### src/rtl/core_test_monitor.sv
// core_test_monitor: end-of-test judge for multi-hart regression runs.
// Latches per-hart exit/gp and issues a pass/fail or watchdog-timeout verdict.
module core_test_monitor #(
   parameter int          NUM_HARTS      = 1,
   parameter int          GP_WIDTH       = 32,
   parameter int unsigned PASS_VALUE     = 1,
   parameter int          TIMEOUT_CYCLES = 20000,
   parameter int          CNT_WIDTH      = 32,
   localparam int         FH_W           = $clog2(NUM_HARTS) + 1
) (
   input  logic                          clk,
   input  logic                          rst,
   input  logic                          start,
   input  logic [NUM_HARTS-1:0]          exit,
   input  logic [NUM_HARTS*GP_WIDTH-1:0] gp,
   output logic                          done,
   output logic                          passed,
   output logic                          timed_out,
   output logic [NUM_HARTS-1:0]          exited,
   output logic [FH_W-1:0]               fail_hart,
   output logic [GP_WIDTH-1:0]           fail_gp,
   output logic [CNT_WIDTH-1:0]          cycle_count
);

   localparam logic [GP_WIDTH-1:0]  PASS_GP = GP_WIDTH'(PASS_VALUE);
   localparam bit                   TO_EN   = (TIMEOUT_CYCLES != 0);
   localparam logic [CNT_WIDTH-1:0] TO_LAST = CNT_WIDTH'(TIMEOUT_CYCLES - 1);

   typedef enum logic [1:0] {
      IDLE = 2'd0,
      RUN  = 2'd1,
      DONE = 2'd2
   } state_t;

   state_t                        state_q, state_d;
   logic [NUM_HARTS-1:0]          exited_q, exited_d;
   logic [NUM_HARTS*GP_WIDTH-1:0] gp_q, gp_d;
   logic                          done_q, done_d;
   logic                          passed_q, passed_d;
   logic                          to_q, to_d;
   logic [FH_W-1:0]               fh_q, fh_d;
   logic [GP_WIDTH-1:0]           fg_q, fg_d;
   logic [CNT_WIDTH-1:0]          cnt_q, cnt_d;

   logic [NUM_HARTS-1:0]          ex_nx;
   logic [NUM_HARTS*GP_WIDTH-1:0] gp_nx;
   logic                          all_ex;
   logic                          bad;
   logic [FH_W-1:0]               bad_idx;
   logic [GP_WIDTH-1:0]           bad_gp;
   logic [FH_W-1:0]               miss_idx;

   // First exit of each hart wins; later pulses and gp changes are dropped.
   always_comb begin
      ex_nx = exited_q;
      gp_nx = gp_q;
      for (int i = 0; i < NUM_HARTS; i++) begin
         if (exit[i] && !exited_q[i]) begin
            ex_nx[i] = 1'b1;
            gp_nx[i*GP_WIDTH +: GP_WIDTH] = gp[i*GP_WIDTH +: GP_WIDTH];
         end
      end
      all_ex = &ex_nx;
   end

   // Descending scan so the lowest matching index is the one that sticks.
   always_comb begin
      bad      = 1'b0;
      bad_idx  = '1;
      bad_gp   = '0;
      miss_idx = '1;
      for (int i = NUM_HARTS - 1; i >= 0; i--) begin
         if (gp_nx[i*GP_WIDTH +: GP_WIDTH] != PASS_GP) begin
            bad     = 1'b1;
            bad_idx = FH_W'(i);
            bad_gp  = gp_nx[i*GP_WIDTH +: GP_WIDTH];
         end
         if (!ex_nx[i]) begin
            miss_idx = FH_W'(i);
         end
      end
   end

   always_comb begin
      state_d  = state_q;
      exited_d = exited_q;
      gp_d     = gp_q;
      done_d   = done_q;
      passed_d = passed_q;
      to_d     = to_q;
      fh_d     = fh_q;
      fg_d     = fg_q;
      cnt_d    = cnt_q;
      if (start) begin
         state_d  = RUN;
         exited_d = '0;
         gp_d     = '0;
         done_d   = 1'b0;
         passed_d = 1'b0;
         to_d     = 1'b0;
         fh_d     = '1;
         fg_d     = '0;
         cnt_d    = '0;
      end else begin
         unique case (state_q)
            IDLE: ;
            RUN: begin
               exited_d = ex_nx;
               gp_d     = gp_nx;
               // The last exit outranks a watchdog expiry on the same cycle.
               if (all_ex) begin
                  state_d  = DONE;
                  done_d   = 1'b1;
                  passed_d = !bad;
                  to_d     = 1'b0;
                  fh_d     = bad ? bad_idx : '1;
                  fg_d     = bad ? bad_gp : '0;
               end else if (TO_EN && cnt_q == TO_LAST) begin
                  state_d  = DONE;
                  done_d   = 1'b1;
                  passed_d = 1'b0;
                  to_d     = 1'b1;
                  fh_d     = miss_idx;
                  fg_d     = '0;
               end else if (cnt_q != '1) begin
                  cnt_d = cnt_q + CNT_WIDTH'(1);
               end
            end
            DONE: ;
            default: state_d = IDLE;
         endcase
      end
   end

   always_ff @(posedge clk or posedge rst) begin
      if (rst) begin
         state_q  <= IDLE;
         exited_q <= '0;
         gp_q     <= '0;
         done_q   <= 1'b0;
         passed_q <= 1'b0;
         to_q     <= 1'b0;
         fh_q     <= '1;
         fg_q     <= '0;
         cnt_q    <= '0;
      end else begin
         state_q  <= state_d;
         exited_q <= exited_d;
         gp_q     <= gp_d;
         done_q   <= done_d;
         passed_q <= passed_d;
         to_q     <= to_d;
         fh_q     <= fh_d;
         fg_q     <= fg_d;
         cnt_q    <= cnt_d;
      end
   end

   assign done        = done_q;
   assign passed      = passed_q;
   assign timed_out   = to_q;
   assign exited      = exited_q;
   assign fail_hart   = fh_q;
   assign fail_gp     = fg_q;
   assign cycle_count = cnt_q;

endmodule

### config.mk
export PLATFORM = ihp-sg13g2
export DESIGN_NAME = core_test_monitor
export DESIGN_NICKNAME = d
export VERILOG_FILES = /design/src/rtl/core_test_monitor.sv
export SDC_FILE = /design/constraint.sdc
export NUM_CORES = 1
export LEC_CHECK = 0
export ABC_AREA = 1
export BUFFER_PORTS_ARGS = -buffer_cell sg13g2_buf_2
export CAP_MARGIN = 15
export CORE_MARGIN = 20
export CORE_UTILIZATION = 57
export CTS_BUF_LIST = sg13g2_buf_4 sg13g2_buf_8
export DETAILED_ROUTE_END_ITERATION = 10
export GPL_ROUTABILITY_DRIVEN = 1
export PLACE_DENSITY = 0.83
export RECOVER_POWER = 100
export SKIP_LAST_GASP = 1
export SYNTH_ARGS = -nofsm -noshare
export SYNTH_HDL_FRONTEND = slang
export SYNTH_SLANG_ARGS = --single-unit
### constraint.sdc
create_clock -name clk -period 3.07 [get_ports clk]
set_clock_uncertainty 0.15 [all_clocks]
set_input_delay 0.1535 -clock clk [delete_from_list [all_inputs] [get_ports clk]]
set_output_delay 0.1535 -clock clk [all_outputs]
set_load 0.01 [all_outputs]
### ihp-sg13g2_excerpts/config.mk
# Some lines of ihp-sg13g2/config.mk
# The design's config.mk overrides what is set with ?=.
export DONT_USE_CELLS += \
sg13g2_lgcp_1 \
sg13g2_sighold \
sg13g2_slgcp_1 \
sg13g2_dfrbp_2
export IO_PLACER_V ?= Metal2
export IO_PLACER_H ?= Metal3
export MIN_ROUTING_LAYER    ?= Metal2
export MAX_ROUTING_LAYER    ?= Metal5
### ihp-sg13g2_excerpts/tech.lef
# Some lines of ihp-sg13g2/lef/sg13g2_tech.lef
LAYER Metal2
  TYPE ROUTING ;
  DIRECTION VERTICAL ;
  PITCH 0.48 ;
  WIDTH 0.20 ;
END Metal2
LAYER Metal3
  TYPE ROUTING ;
  DIRECTION HORIZONTAL ;
  PITCH 0.42 ;
  WIDTH 0.20 ;
END Metal3
LAYER Metal4
  TYPE ROUTING ;
  DIRECTION VERTICAL ;
  PITCH 0.48 ;
  WIDTH 0.20 ;
END Metal4
LAYER Metal5
  TYPE ROUTING ;
  DIRECTION HORIZONTAL ;
  PITCH 0.42 ;
  WIDTH 0.20 ;
END Metal5
# Some lines of ihp-sg13g2/lef/sg13g2_stdcell.lef
SITE CoreSite
  CLASS CORE ;
  SIZE 0.48 BY 3.78 ;
END CoreSite
### ihp-sg13g2_excerpts/setRC.tcl
# Some lines of ihp-sg13g2/setRC.tcl
# Resistance in kohm and capacitance in pF, per um of wire. Final timing uses extracted values instead.
set_layer_rc -layer Metal2 -resistance 2.53519E-03 -capacitance 1.69121E-04
set_layer_rc -layer Metal3 -resistance 1.54329E-03 -capacitance 1.82832E-04
set_layer_rc -layer Metal4 -resistance 6.31424E-04 -capacitance 1.66454E-04
set_layer_rc -layer Metal5 -resistance 6.84051E-04 -capacitance 8.57431E-05
set_wire_rc -signal -resistance 2.07259E-03 -capacitance 1.73072E-04
set_wire_rc -clock -resistance 2.48603E-03 -capacitance 1.44812E-04
### ihp-sg13g2_excerpts/cells.lib
/* Excerpt of the cell library that the flow read, with its values unchanged. It holds, for a
   selection of cell families, the type with the most instances after synthesis. It also covers part
   of the worst setup path after layout. Some of that path's arcs have their delay table, in full.
   Further tables are examples, with their first few index points only. Other cells, attributes and
   tables are omitted. */
/* ihp-sg13g2/lib/sg13g2_stdcell_typ_1p20V_25C.lib */
library (sg13g2_stdcell_typ_1p20V_25C) {
  delay_model : table_lookup;
  capacitive_load_unit (1,pf);
  leakage_power_unit : "1pW";
  time_unit : "1ns";
  voltage_unit : "1V";
  input_threshold_pct_fall : 50;
  input_threshold_pct_rise : 50;
  nom_temperature : 25;
  nom_voltage : 1.2;
  output_threshold_pct_fall : 50;
  output_threshold_pct_rise : 50;
  slew_lower_threshold_pct_fall : 20;
  slew_lower_threshold_pct_rise : 20;
  slew_upper_threshold_pct_fall : 80;
  slew_upper_threshold_pct_rise : 80;
  operating_conditions (sg13g2_stdcell_typ_1p20V_25C) {
    process : 1;
    temperature : 25;
    voltage : 1.2;
  }
  power_lut_template (POWER_7x7ds1) {
    variable_1 : input_transition_time;
    variable_2 : total_output_net_capacitance;
  }
  lu_table_template (TIMING_DELAY_7x7ds1) {
    variable_1 : input_net_transition;
    variable_2 : total_output_net_capacitance;
  }
  power_lut_template (passive_POWER_7x1ds1) {
    variable_1 : input_transition_time;
  }
  cell (sg13g2_buf_1) {
    area : 7.2576;
    pin (X) {
      direction : "output";
      function : "A";
      timing () {
        related_pin : "A";
        timing_sense : positive_unate;
        timing_type : combinational;
        cell_fall (TIMING_DELAY_7x7ds1) {
          index_1 ("0.0186, 0.0966, 0.174, 0.3294, 0.6408, 1.263, 2.5074");
          index_2 ("0.001, 0.0234, 0.039, 0.0648, 0.108, 0.18, 0.3");
          values ( \
            "0.0526983, 0.107891, 0.142774, 0.200168, 0.296146, 0.455843, 0.722237", \
            "0.0854813, 0.142136, 0.177085, 0.234525, 0.330515, 0.491617, 0.756459", \
            "0.105421, 0.163464, 0.198522, 0.256115, 0.352066, 0.511884, 0.778005", \
            "0.132725, 0.194589, 0.229552, 0.287209, 0.383192, 0.54323, 0.809102", \
            "0.16867, 0.237272, 0.27227, 0.32979, 0.425438, 0.585066, 0.851331", \
            "0.212305, 0.292907, 0.329177, 0.387075, 0.482603, 0.641712, 0.908017", \
            "0.262584, 0.362418, 0.402889, 0.463657, 0.559591, 0.719389, 0.985341" \
          );
        }
      }
    }
    pin (A) {
      direction : "input";
      capacitance : 0.00226339;
      rise_capacitance : 0.00229273;
      fall_capacitance : 0.00223405;
    }
  }
  cell (sg13g2_dfrbpq_1) {
    area : 48.9888;
    cell_leakage_power : 510.516;
    pin (Q) {
      direction : "output";
      function : "IQ";
      timing () {
        related_pin : "CLK";
        timing_sense : non_unate;
        timing_type : rising_edge;
        cell_rise (TIMING_DELAY_7x7ds1) {
          index_1 ("0.0186, 0.0966, 0.174, 0.3294, 0.6408, 1.263, 2.5074");
          index_2 ("0.001, 0.0234, 0.039, 0.0648, 0.108, 0.18, 0.3");
          values ( \
            "0.156312, 0.221556, 0.264872, 0.336742, 0.456284, 0.655461, 0.98727", \
            "0.193883, 0.259702, 0.303134, 0.374646, 0.494267, 0.693571, 1.02603", \
            "0.219552, 0.28525, 0.328671, 0.400172, 0.519756, 0.718981, 1.05283", \
            "0.258003, 0.323679, 0.367198, 0.438686, 0.558207, 0.75734, 1.0894", \
            "0.313349, 0.378983, 0.422406, 0.494019, 0.613563, 0.812697, 1.14462", \
            "0.389671, 0.455303, 0.498808, 0.570266, 0.689911, 0.889149, 1.22102", \
            "0.492522, 0.55849, 0.601935, 0.673454, 0.793027, 0.992345, 1.32417" \
          );
        }
      }
    }
    pin (CLK) {
      direction : "input";
      capacitance : 0.00276968;
      rise_capacitance : 0.00296935;
      fall_capacitance : 0.00253673;
      internal_power () {
        rise_power (passive_POWER_7x1ds1) {
          index_1 ("0.0186, 0.0966, 0.174");
          values ( \
            "0.0110468, 0.0106605, 0.0106869" \
          );
        }
      }
    }
    pin (D) {
      direction : "input";
      capacitance : 0.00141962;
      rise_capacitance : 0.00140953;
      fall_capacitance : 0.00142972;
    }
    pin (RESET_B) {
      direction : "input";
      capacitance : 0.00508666;
      rise_capacitance : 0.00509659;
      fall_capacitance : 0.00507838;
    }
    ff (IQ,IQN) {
      clear : "RESET_B'";
      clocked_on : "CLK";
      next_state : "D";
    }
  }
  cell (sg13g2_inv_1) {
    area : 5.4432;
    cell_leakage_power : 63.0032;
    pin (Y) {
      direction : "output";
      function : "!(A)";
    }
    pin (A) {
      direction : "input";
      capacitance : 0.00286745;
      rise_capacitance : 0.0029192;
      fall_capacitance : 0.00281571;
    }
  }
  cell (sg13g2_nand2_1) {
    area : 7.2576;
    cell_leakage_power : 81.2456;
    pin (Y) {
      direction : "output";
      function : "!(A*B)";
      internal_power () {
        related_pin : "B";
        rise_power (POWER_7x7ds1) {
          index_1 ("0.0186, 0.0966, 0.174");
          index_2 ("0.001, 0.0234, 0.039");
          values ( \
            "0.00191815, 0.00206323, 0.00203896", \
            "0.00176814, 0.00192937, 0.00193448", \
            "0.00188254, 0.00186873, 0.00190522" \
          );
        }
      }
    }
    pin (A) {
      direction : "input";
      capacitance : 0.00288593;
      rise_capacitance : 0.00292764;
      fall_capacitance : 0.00284422;
    }
    pin (B) {
      direction : "input";
      capacitance : 0.00297812;
      rise_capacitance : 0.00309603;
      fall_capacitance : 0.0028602;
    }
  }
  cell (sg13g2_nand4_1) {
    area : 10.8864;
    pin (Y) {
      direction : "output";
      function : "!(A*B*C*D)";
      timing () {
        related_pin : "D";
        timing_sense : negative_unate;
        timing_type : combinational;
        cell_fall (TIMING_DELAY_7x7ds1) {
          index_1 ("0.0186, 0.0966, 0.174, 0.3294, 0.6408, 1.263, 2.5074");
          index_2 ("0.001, 0.0234, 0.039, 0.0648, 0.108, 0.18, 0.3");
          values ( \
            "0.0829563, 0.26089, 0.383439, 0.585524, 0.924268, 1.4886, 2.429", \
            "0.108794, 0.289985, 0.412895, 0.615797, 0.954387, 1.51909, 2.45905", \
            "0.1265, 0.313436, 0.436884, 0.639755, 0.978807, 1.54337, 2.48389", \
            "0.15249, 0.354015, 0.480567, 0.684932, 1.02435, 1.58912, 2.53059", \
            "0.187634, 0.422377, 0.557601, 0.77073, 1.11463, 1.68012, 2.62139", \
            "0.228723, 0.531543, 0.685669, 0.918641, 1.28188, 1.86062, 2.80524", \
            "0.284925, 0.693449, 0.885356, 1.15815, 1.56272, 2.18255, 3.1595" \
          );
        }
      }
    }
    pin (A) {
      direction : "input";
      capacitance : 0.00287103;
      rise_capacitance : 0.00290247;
      fall_capacitance : 0.00283958;
    }
    pin (B) {
      direction : "input";
      capacitance : 0.00301034;
      rise_capacitance : 0.00310698;
      fall_capacitance : 0.00291369;
    }
    pin (C) {
      direction : "input";
      capacitance : 0.00302907;
      rise_capacitance : 0.00313842;
      fall_capacitance : 0.00291972;
    }
    pin (D) {
      direction : "input";
      capacitance : 0.00299934;
      rise_capacitance : 0.00312127;
      fall_capacitance : 0.00287742;
    }
  }
  cell (sg13g2_o21ai_1) {
    area : 9.072;
    cell_leakage_power : 126.64;
    pin (Y) {
      direction : "output";
      function : "!((A1+A2)*B1)";
    }
    pin (A1) {
      direction : "input";
      capacitance : 0.00337155;
      rise_capacitance : 0.00346418;
      fall_capacitance : 0.00327892;
    }
    pin (A2) {
      direction : "input";
      capacitance : 0.0033406;
      rise_capacitance : 0.00352754;
      fall_capacitance : 0.00315366;
    }
    pin (B1) {
      direction : "input";
      capacitance : 0.00320963;
      rise_capacitance : 0.00329962;
      fall_capacitance : 0.00311964;
    }
  }
}
[Use of the excerpt's cells after synthesis]
Cells by type
  nand2_1: count 134, area 972.5 um2
  dfrbpq_1: count 103, area 5045.8 um2
  inv_1: count 86, area 468.1 um2
  o21ai_1: count 71, area 644.1 um2
  buf_1: count 28, area 203.2 um2
  nand4_1: count 17, area 185.1 um2
  types not in the excerpt (16): count 205, area 1899.7 um2
  all cells: count 644, area 9418.6 um2

[Cell delays on the worst setup path of the routed design]
Loads are pin plus wire capacitance. Wire resistance can move a delay away from a plain table lookup.
Start of the path
  path kind: register to register
  clock arrival at the launching flip-flop: 0.3303 ns
Arcs
  dfrbpq_1: pins CLK to Q, transitions rise to rise, input wire delay 0.0000 ns, slew at the input 0.0370 ns, load capacitance 0.0283 pF, cell delay 0.2441 ns, output arrival 0.5744 ns
  nand3_1: pins A to Y, transitions rise to fall, input wire delay 0.0003 ns, slew at the input 0.1206 ns, load capacitance 0.0142 pF, cell delay 0.1648 ns, output arrival 0.7394 ns
  nor3_2: pins B to Y, transitions fall to rise, input wire delay 0.0002 ns, slew at the input 0.1471 ns, load capacitance 0.0107 pF, cell delay 0.1444 ns, output arrival 0.8841 ns
  nand4_1: pins B to Y, transitions rise to fall, input wire delay 0.0001 ns, slew at the input 0.1108 ns, load capacitance 0.0123 pF, cell delay 0.1942 ns, output arrival 1.0784 ns
  nor3_2: pins C to Y, transitions fall to rise, input wire delay 0.0000 ns, slew at the input 0.1775 ns, load capacitance 0.0074 pF, cell delay 0.1164 ns, output arrival 1.1949 ns
  nand4_1: pins A to Y, transitions rise to fall, input wire delay 0.0000 ns, slew at the input 0.1032 ns, load capacitance 0.0112 pF, cell delay 0.1700 ns, output arrival 1.3649 ns
  nor3_2: pins C to Y, transitions fall to rise, input wire delay 0.0000 ns, slew at the input 0.1644 ns, load capacitance 0.0187 pF, cell delay 0.1697 ns, output arrival 1.5346 ns
  nand4_1: pins B to Y, transitions rise to fall, input wire delay 0.0003 ns, slew at the input 0.1618 ns, load capacitance 0.0136 pF, cell delay 0.2217 ns, output arrival 1.7566 ns
  nor3_2: pins C to Y, transitions fall to rise, input wire delay 0.0001 ns, slew at the input 0.1876 ns, load capacitance 0.0069 pF, cell delay 0.1158 ns, output arrival 1.8725 ns
  nand4_1: pins A to Y, transitions rise to fall, input wire delay 0.0000 ns, slew at the input 0.1022 ns, load capacitance 0.0095 pF, cell delay 0.1558 ns, output arrival 2.0283 ns
  nor3_2: pins B to Y, transitions fall to rise, input wire delay 0.0000 ns, slew at the input 0.1515 ns, load capacitance 0.0145 pF, cell delay 0.1636 ns, output arrival 2.1920 ns
  nand4_1: pins D to Y, transitions rise to fall, input wire delay 0.0002 ns, slew at the input 0.1323 ns, load capacitance 0.0108 pF, cell delay 0.1970 ns, output arrival 2.3892 ns
  nand2_2: pins A to Y, transitions fall to rise, input wire delay 0.0001 ns, slew at the input 0.1562 ns, load capacitance 0.0321 pF, cell delay 0.1199 ns, output arrival 2.5093 ns
  nand2_2: pins A to Y, transitions rise to fall, input wire delay 0.0004 ns, slew at the input 0.1005 ns, load capacitance 0.0247 pF, cell delay 0.1124 ns, output arrival 2.6220 ns
  buf_1: pins A to X, transitions fall to fall, input wire delay 0.0004 ns, slew at the input 0.0952 ns, load capacitance 0.0381 pF, cell delay 0.1740 ns, output arrival 2.7964 ns
  nand2_1: pins A to Y, transitions fall to rise, input wire delay 0.0006 ns, slew at the input 0.1234 ns, load capacitance 0.0039 pF, cell delay 0.0596 ns, output arrival 2.8566 ns
  nand2_1: pins A to Y, transitions rise to fall, input wire delay 0.0000 ns, slew at the input 0.0457 ns, load capacitance 0.0067 pF, cell delay 0.0637 ns, output arrival 2.9203 ns
End of the path
  arrival: 2.9204 ns
  data required time: 3.1311 ns
  setup slack: 0.2107 ns

==> reports/results.ini <==
[power_and_ir_drop]
switching_share_pct = 19.0
seqPwrFrac_pct = 64.7
cell_internal_pwr_w = 0.00247
combPwrFrac_pct = 11.3
clockPowerShare_pct = 24.0
p_leak_nw = 342
p_sw_w = 0.000579
total_power_w = 0.00305
power_density_nw_per_um2 = 266
ir_worst_vdd_mv = 3.33

[synthesis]
synth_most_common_cell = nand2_1
synth_nets = 680
netlist_top_cells_count = nand2_1 (134), dfrbpq_1 (103), inv_1 (86)
yosysTopAreaCell = dfrbpq_1
yosys_most_used_dff = dfrbpq_1
synthCells = 644
synth_area_um2 = 9420
synth_top_cell_area_share_pct = 53.6
synth_warnings = 1
ys_types = 22
ys_seq_area_share_pct = 53.6
postSynthAreaPerCell_um2 = 14.6
synth.area.top_cells = dfrbpq_1 (54%), nand2_1 (10%), o21ai_1 (6.8%)
synth_seq_cells = 103

[worst_setup_path]
path_max_fanout = 8
r2r_cells = 16
path_delay_family = simple AND/OR/NAND/NOR gates
r2r_setup_slack_ps = 210
crit_path_start_kind = register
cp.depth = 16
crit_end = cycle_count[22]
crit_path_top_delay_cell = dfrbpq_1
crit_chain = nand3_1, nor3_2, nand4_1, nor3_2, nand4_1, nor3_2, nand4_1, nor3_2, nand4_1, nor3_2, nand4_1, nand2_2, nand2_2, buf_1, nand2_1, nand2_1
worstPathArrival_ps = 2920
cp-end-kind = register
crit_required_ps = 3130
worst_r2r_endpoint = cycle_count[22]
startpoint = cycle_count[0]
reg2reg_from = cycle_count[0]
crit_type = reg2reg
cpPeakStageDelay_ps = 240
cp.buffers_inverters = 1

[die]
core_um2 = 16000
design.die.area_um2 = 28400
die_w_um = 169
top_level_ports = 105
die_y_um = 169
taps = 0
rows = 33
initial_core_util_pct = 58.9

[run_status]
violations = max-fanout violations
outcome = finished with violations

[timing]
setup_viol = 0
drv_fanout = 1
period_share_pct = 93.1
finalHoldViolations = 0
setup_ws_ps = 211
drv_slew = 0
max_slew_margin_pct = 88.5
fmax_mhz = 350
holdWs_ps = 12.5
period_needed_ps = 2860
worst_slew_pin_slew_ps = 288

[clock_tree]
clockBufferDepth = 2
cts_tree = done
htreeDepth = 4
clk_latency_ps = 330
cts_sinks = 103
cts_resized = 0
clkTransAtPathRegs_ps = 40
clockRootBuffer = buf_4
numCtsBuffers = 17

[placement]
gp_congestion = 0.533
dp.final_hpwl_um = 15300
postPlaceCellArea_um2 = 10600
portBuffers = 104
dp_slack_ps = 155

[cells_and_area]
post-route-cell-area_um2 = 11500
syn_to_final_growth_pct = 21.6
fin_nets = 870
final_core_util_pct = 71.6
fillers = 790
diodes = 0
drive_gt1_share_pct = 7.25

[run]
drv_cap = 0

[route]
ant_nets = 0
first_pass_iters = 4
routed_wl_um = 20000
wl_per_cell_um = 23.8
via_per_inst = 5.88
vias = 4944
drc_errors = 0
drt_iter0_markers = 348

[global_route]
track_usage_pct = 9.58
overflow = 0
antenna_found_initial = 0
grt_start_max_net_pins = 17
grt_pass1_wl_um = 31800
grt_pass1_vias = 4909

[min_path]
holdCritPathClass = in2reg

## flip-flops by register name, summed over array words and instances (netlist names), 2 cells and up
signal       cells
fail_gp         32
state_q          2
gp_q            32
cycle_count     32
## cell type report
class	count	area (um2)	area share (%)
repair buffers	205	1870	16.3
clock buffers	17	392	3.42
multi-input cells	421	3630	31.7
inverters	86	468	4.09
clock inverters	9	49.0	0.428
flip-flops and latches	103	5050	44.1
## stage by stage
step | cells | setup TNS (ps)
3_5_place_dp | 776 | 0
6_report | 841 | 0
3_3_place_gp | 776 | 0
4_1_cts | 833 | 0
5_1_grt | 841 | -244
2_1_floorplan | 644 | 0
## power by group through the flow
stage               Combinational, W  Sequential (W)  Clock (W)
global route                0.000384         0.00198   0.000793
floorplan                   0.000185         0.00201          0
global placement            0.000320         0.00199          0
CTS                         0.000355         0.00197   0.000745
detailed placement          0.000328         0.00200          0
finish                      0.000345         0.00197   0.000732
## kinds of logic (layout without fill, tap and decap cells)
group	count (synthesis)	in the layout	synth area share, %
buffers and inverters	120	317	7.88
AND/OR/NAND/NOR	302	302	26.4
XOR/XNOR	7	7	1.08
AO/OA/AOI/OAI	112	112	11.1
flip-flops	103	103	53.6
## per-layer routing
layer,share of wire [%],wire length (um),GRT usage [%],vias to the layer above
Metal1,-,-,-,2566
Metal2,54,10800,26.2,2230
Metal3,42,8360,13.7,148
Metal4,4.5,895,0,0
Metal5,0,0,0,-
## how the worst min path moves through the flow
stage | startpoint | to | cells past startpoint
after floorplan | gp_q[15] | gp_q[15] | 2
after global placement | fail_gp[17] | fail_gp[17] | 2
after detailed placement | gp_q[1] | gp_q[1] | 2
after CTS | gp[7] | fail_gp[7] | 5
after global routing | gp[1] | gp_q[1] | 4
final | gp[7] | fail_gp[7] | 5
## worst min-delay path: stages
cell and delay, ps:
buf_2 60, nor2_1 70, a21oi_1 70, nand2_1 50
o21ai_1 40
## cells in the final DEF, fill, tap and decap left out, drive strengths merged
cell and n:
a21o 8, a21oi 33, buf 191, dfrbpq 103, dlygate4sd3 31, inv 95
nand2 136, nand2b 3, nand3 38, nand3b 1, nand4 17, nor2 59
nor2b 8, nor3 31, nor4 8, o21ai 71, or4 1, xnor2 5
xor2 2
## repair_timing
action / in CTS / in global routing
hold endpoints to repair: 62 / 0
hold buffers: 31 / 0
setup buffers: 0 / 8
endpoints found under the setup margin: 0 / 30
Note: power is estimated with default switching activity, not from simulation.
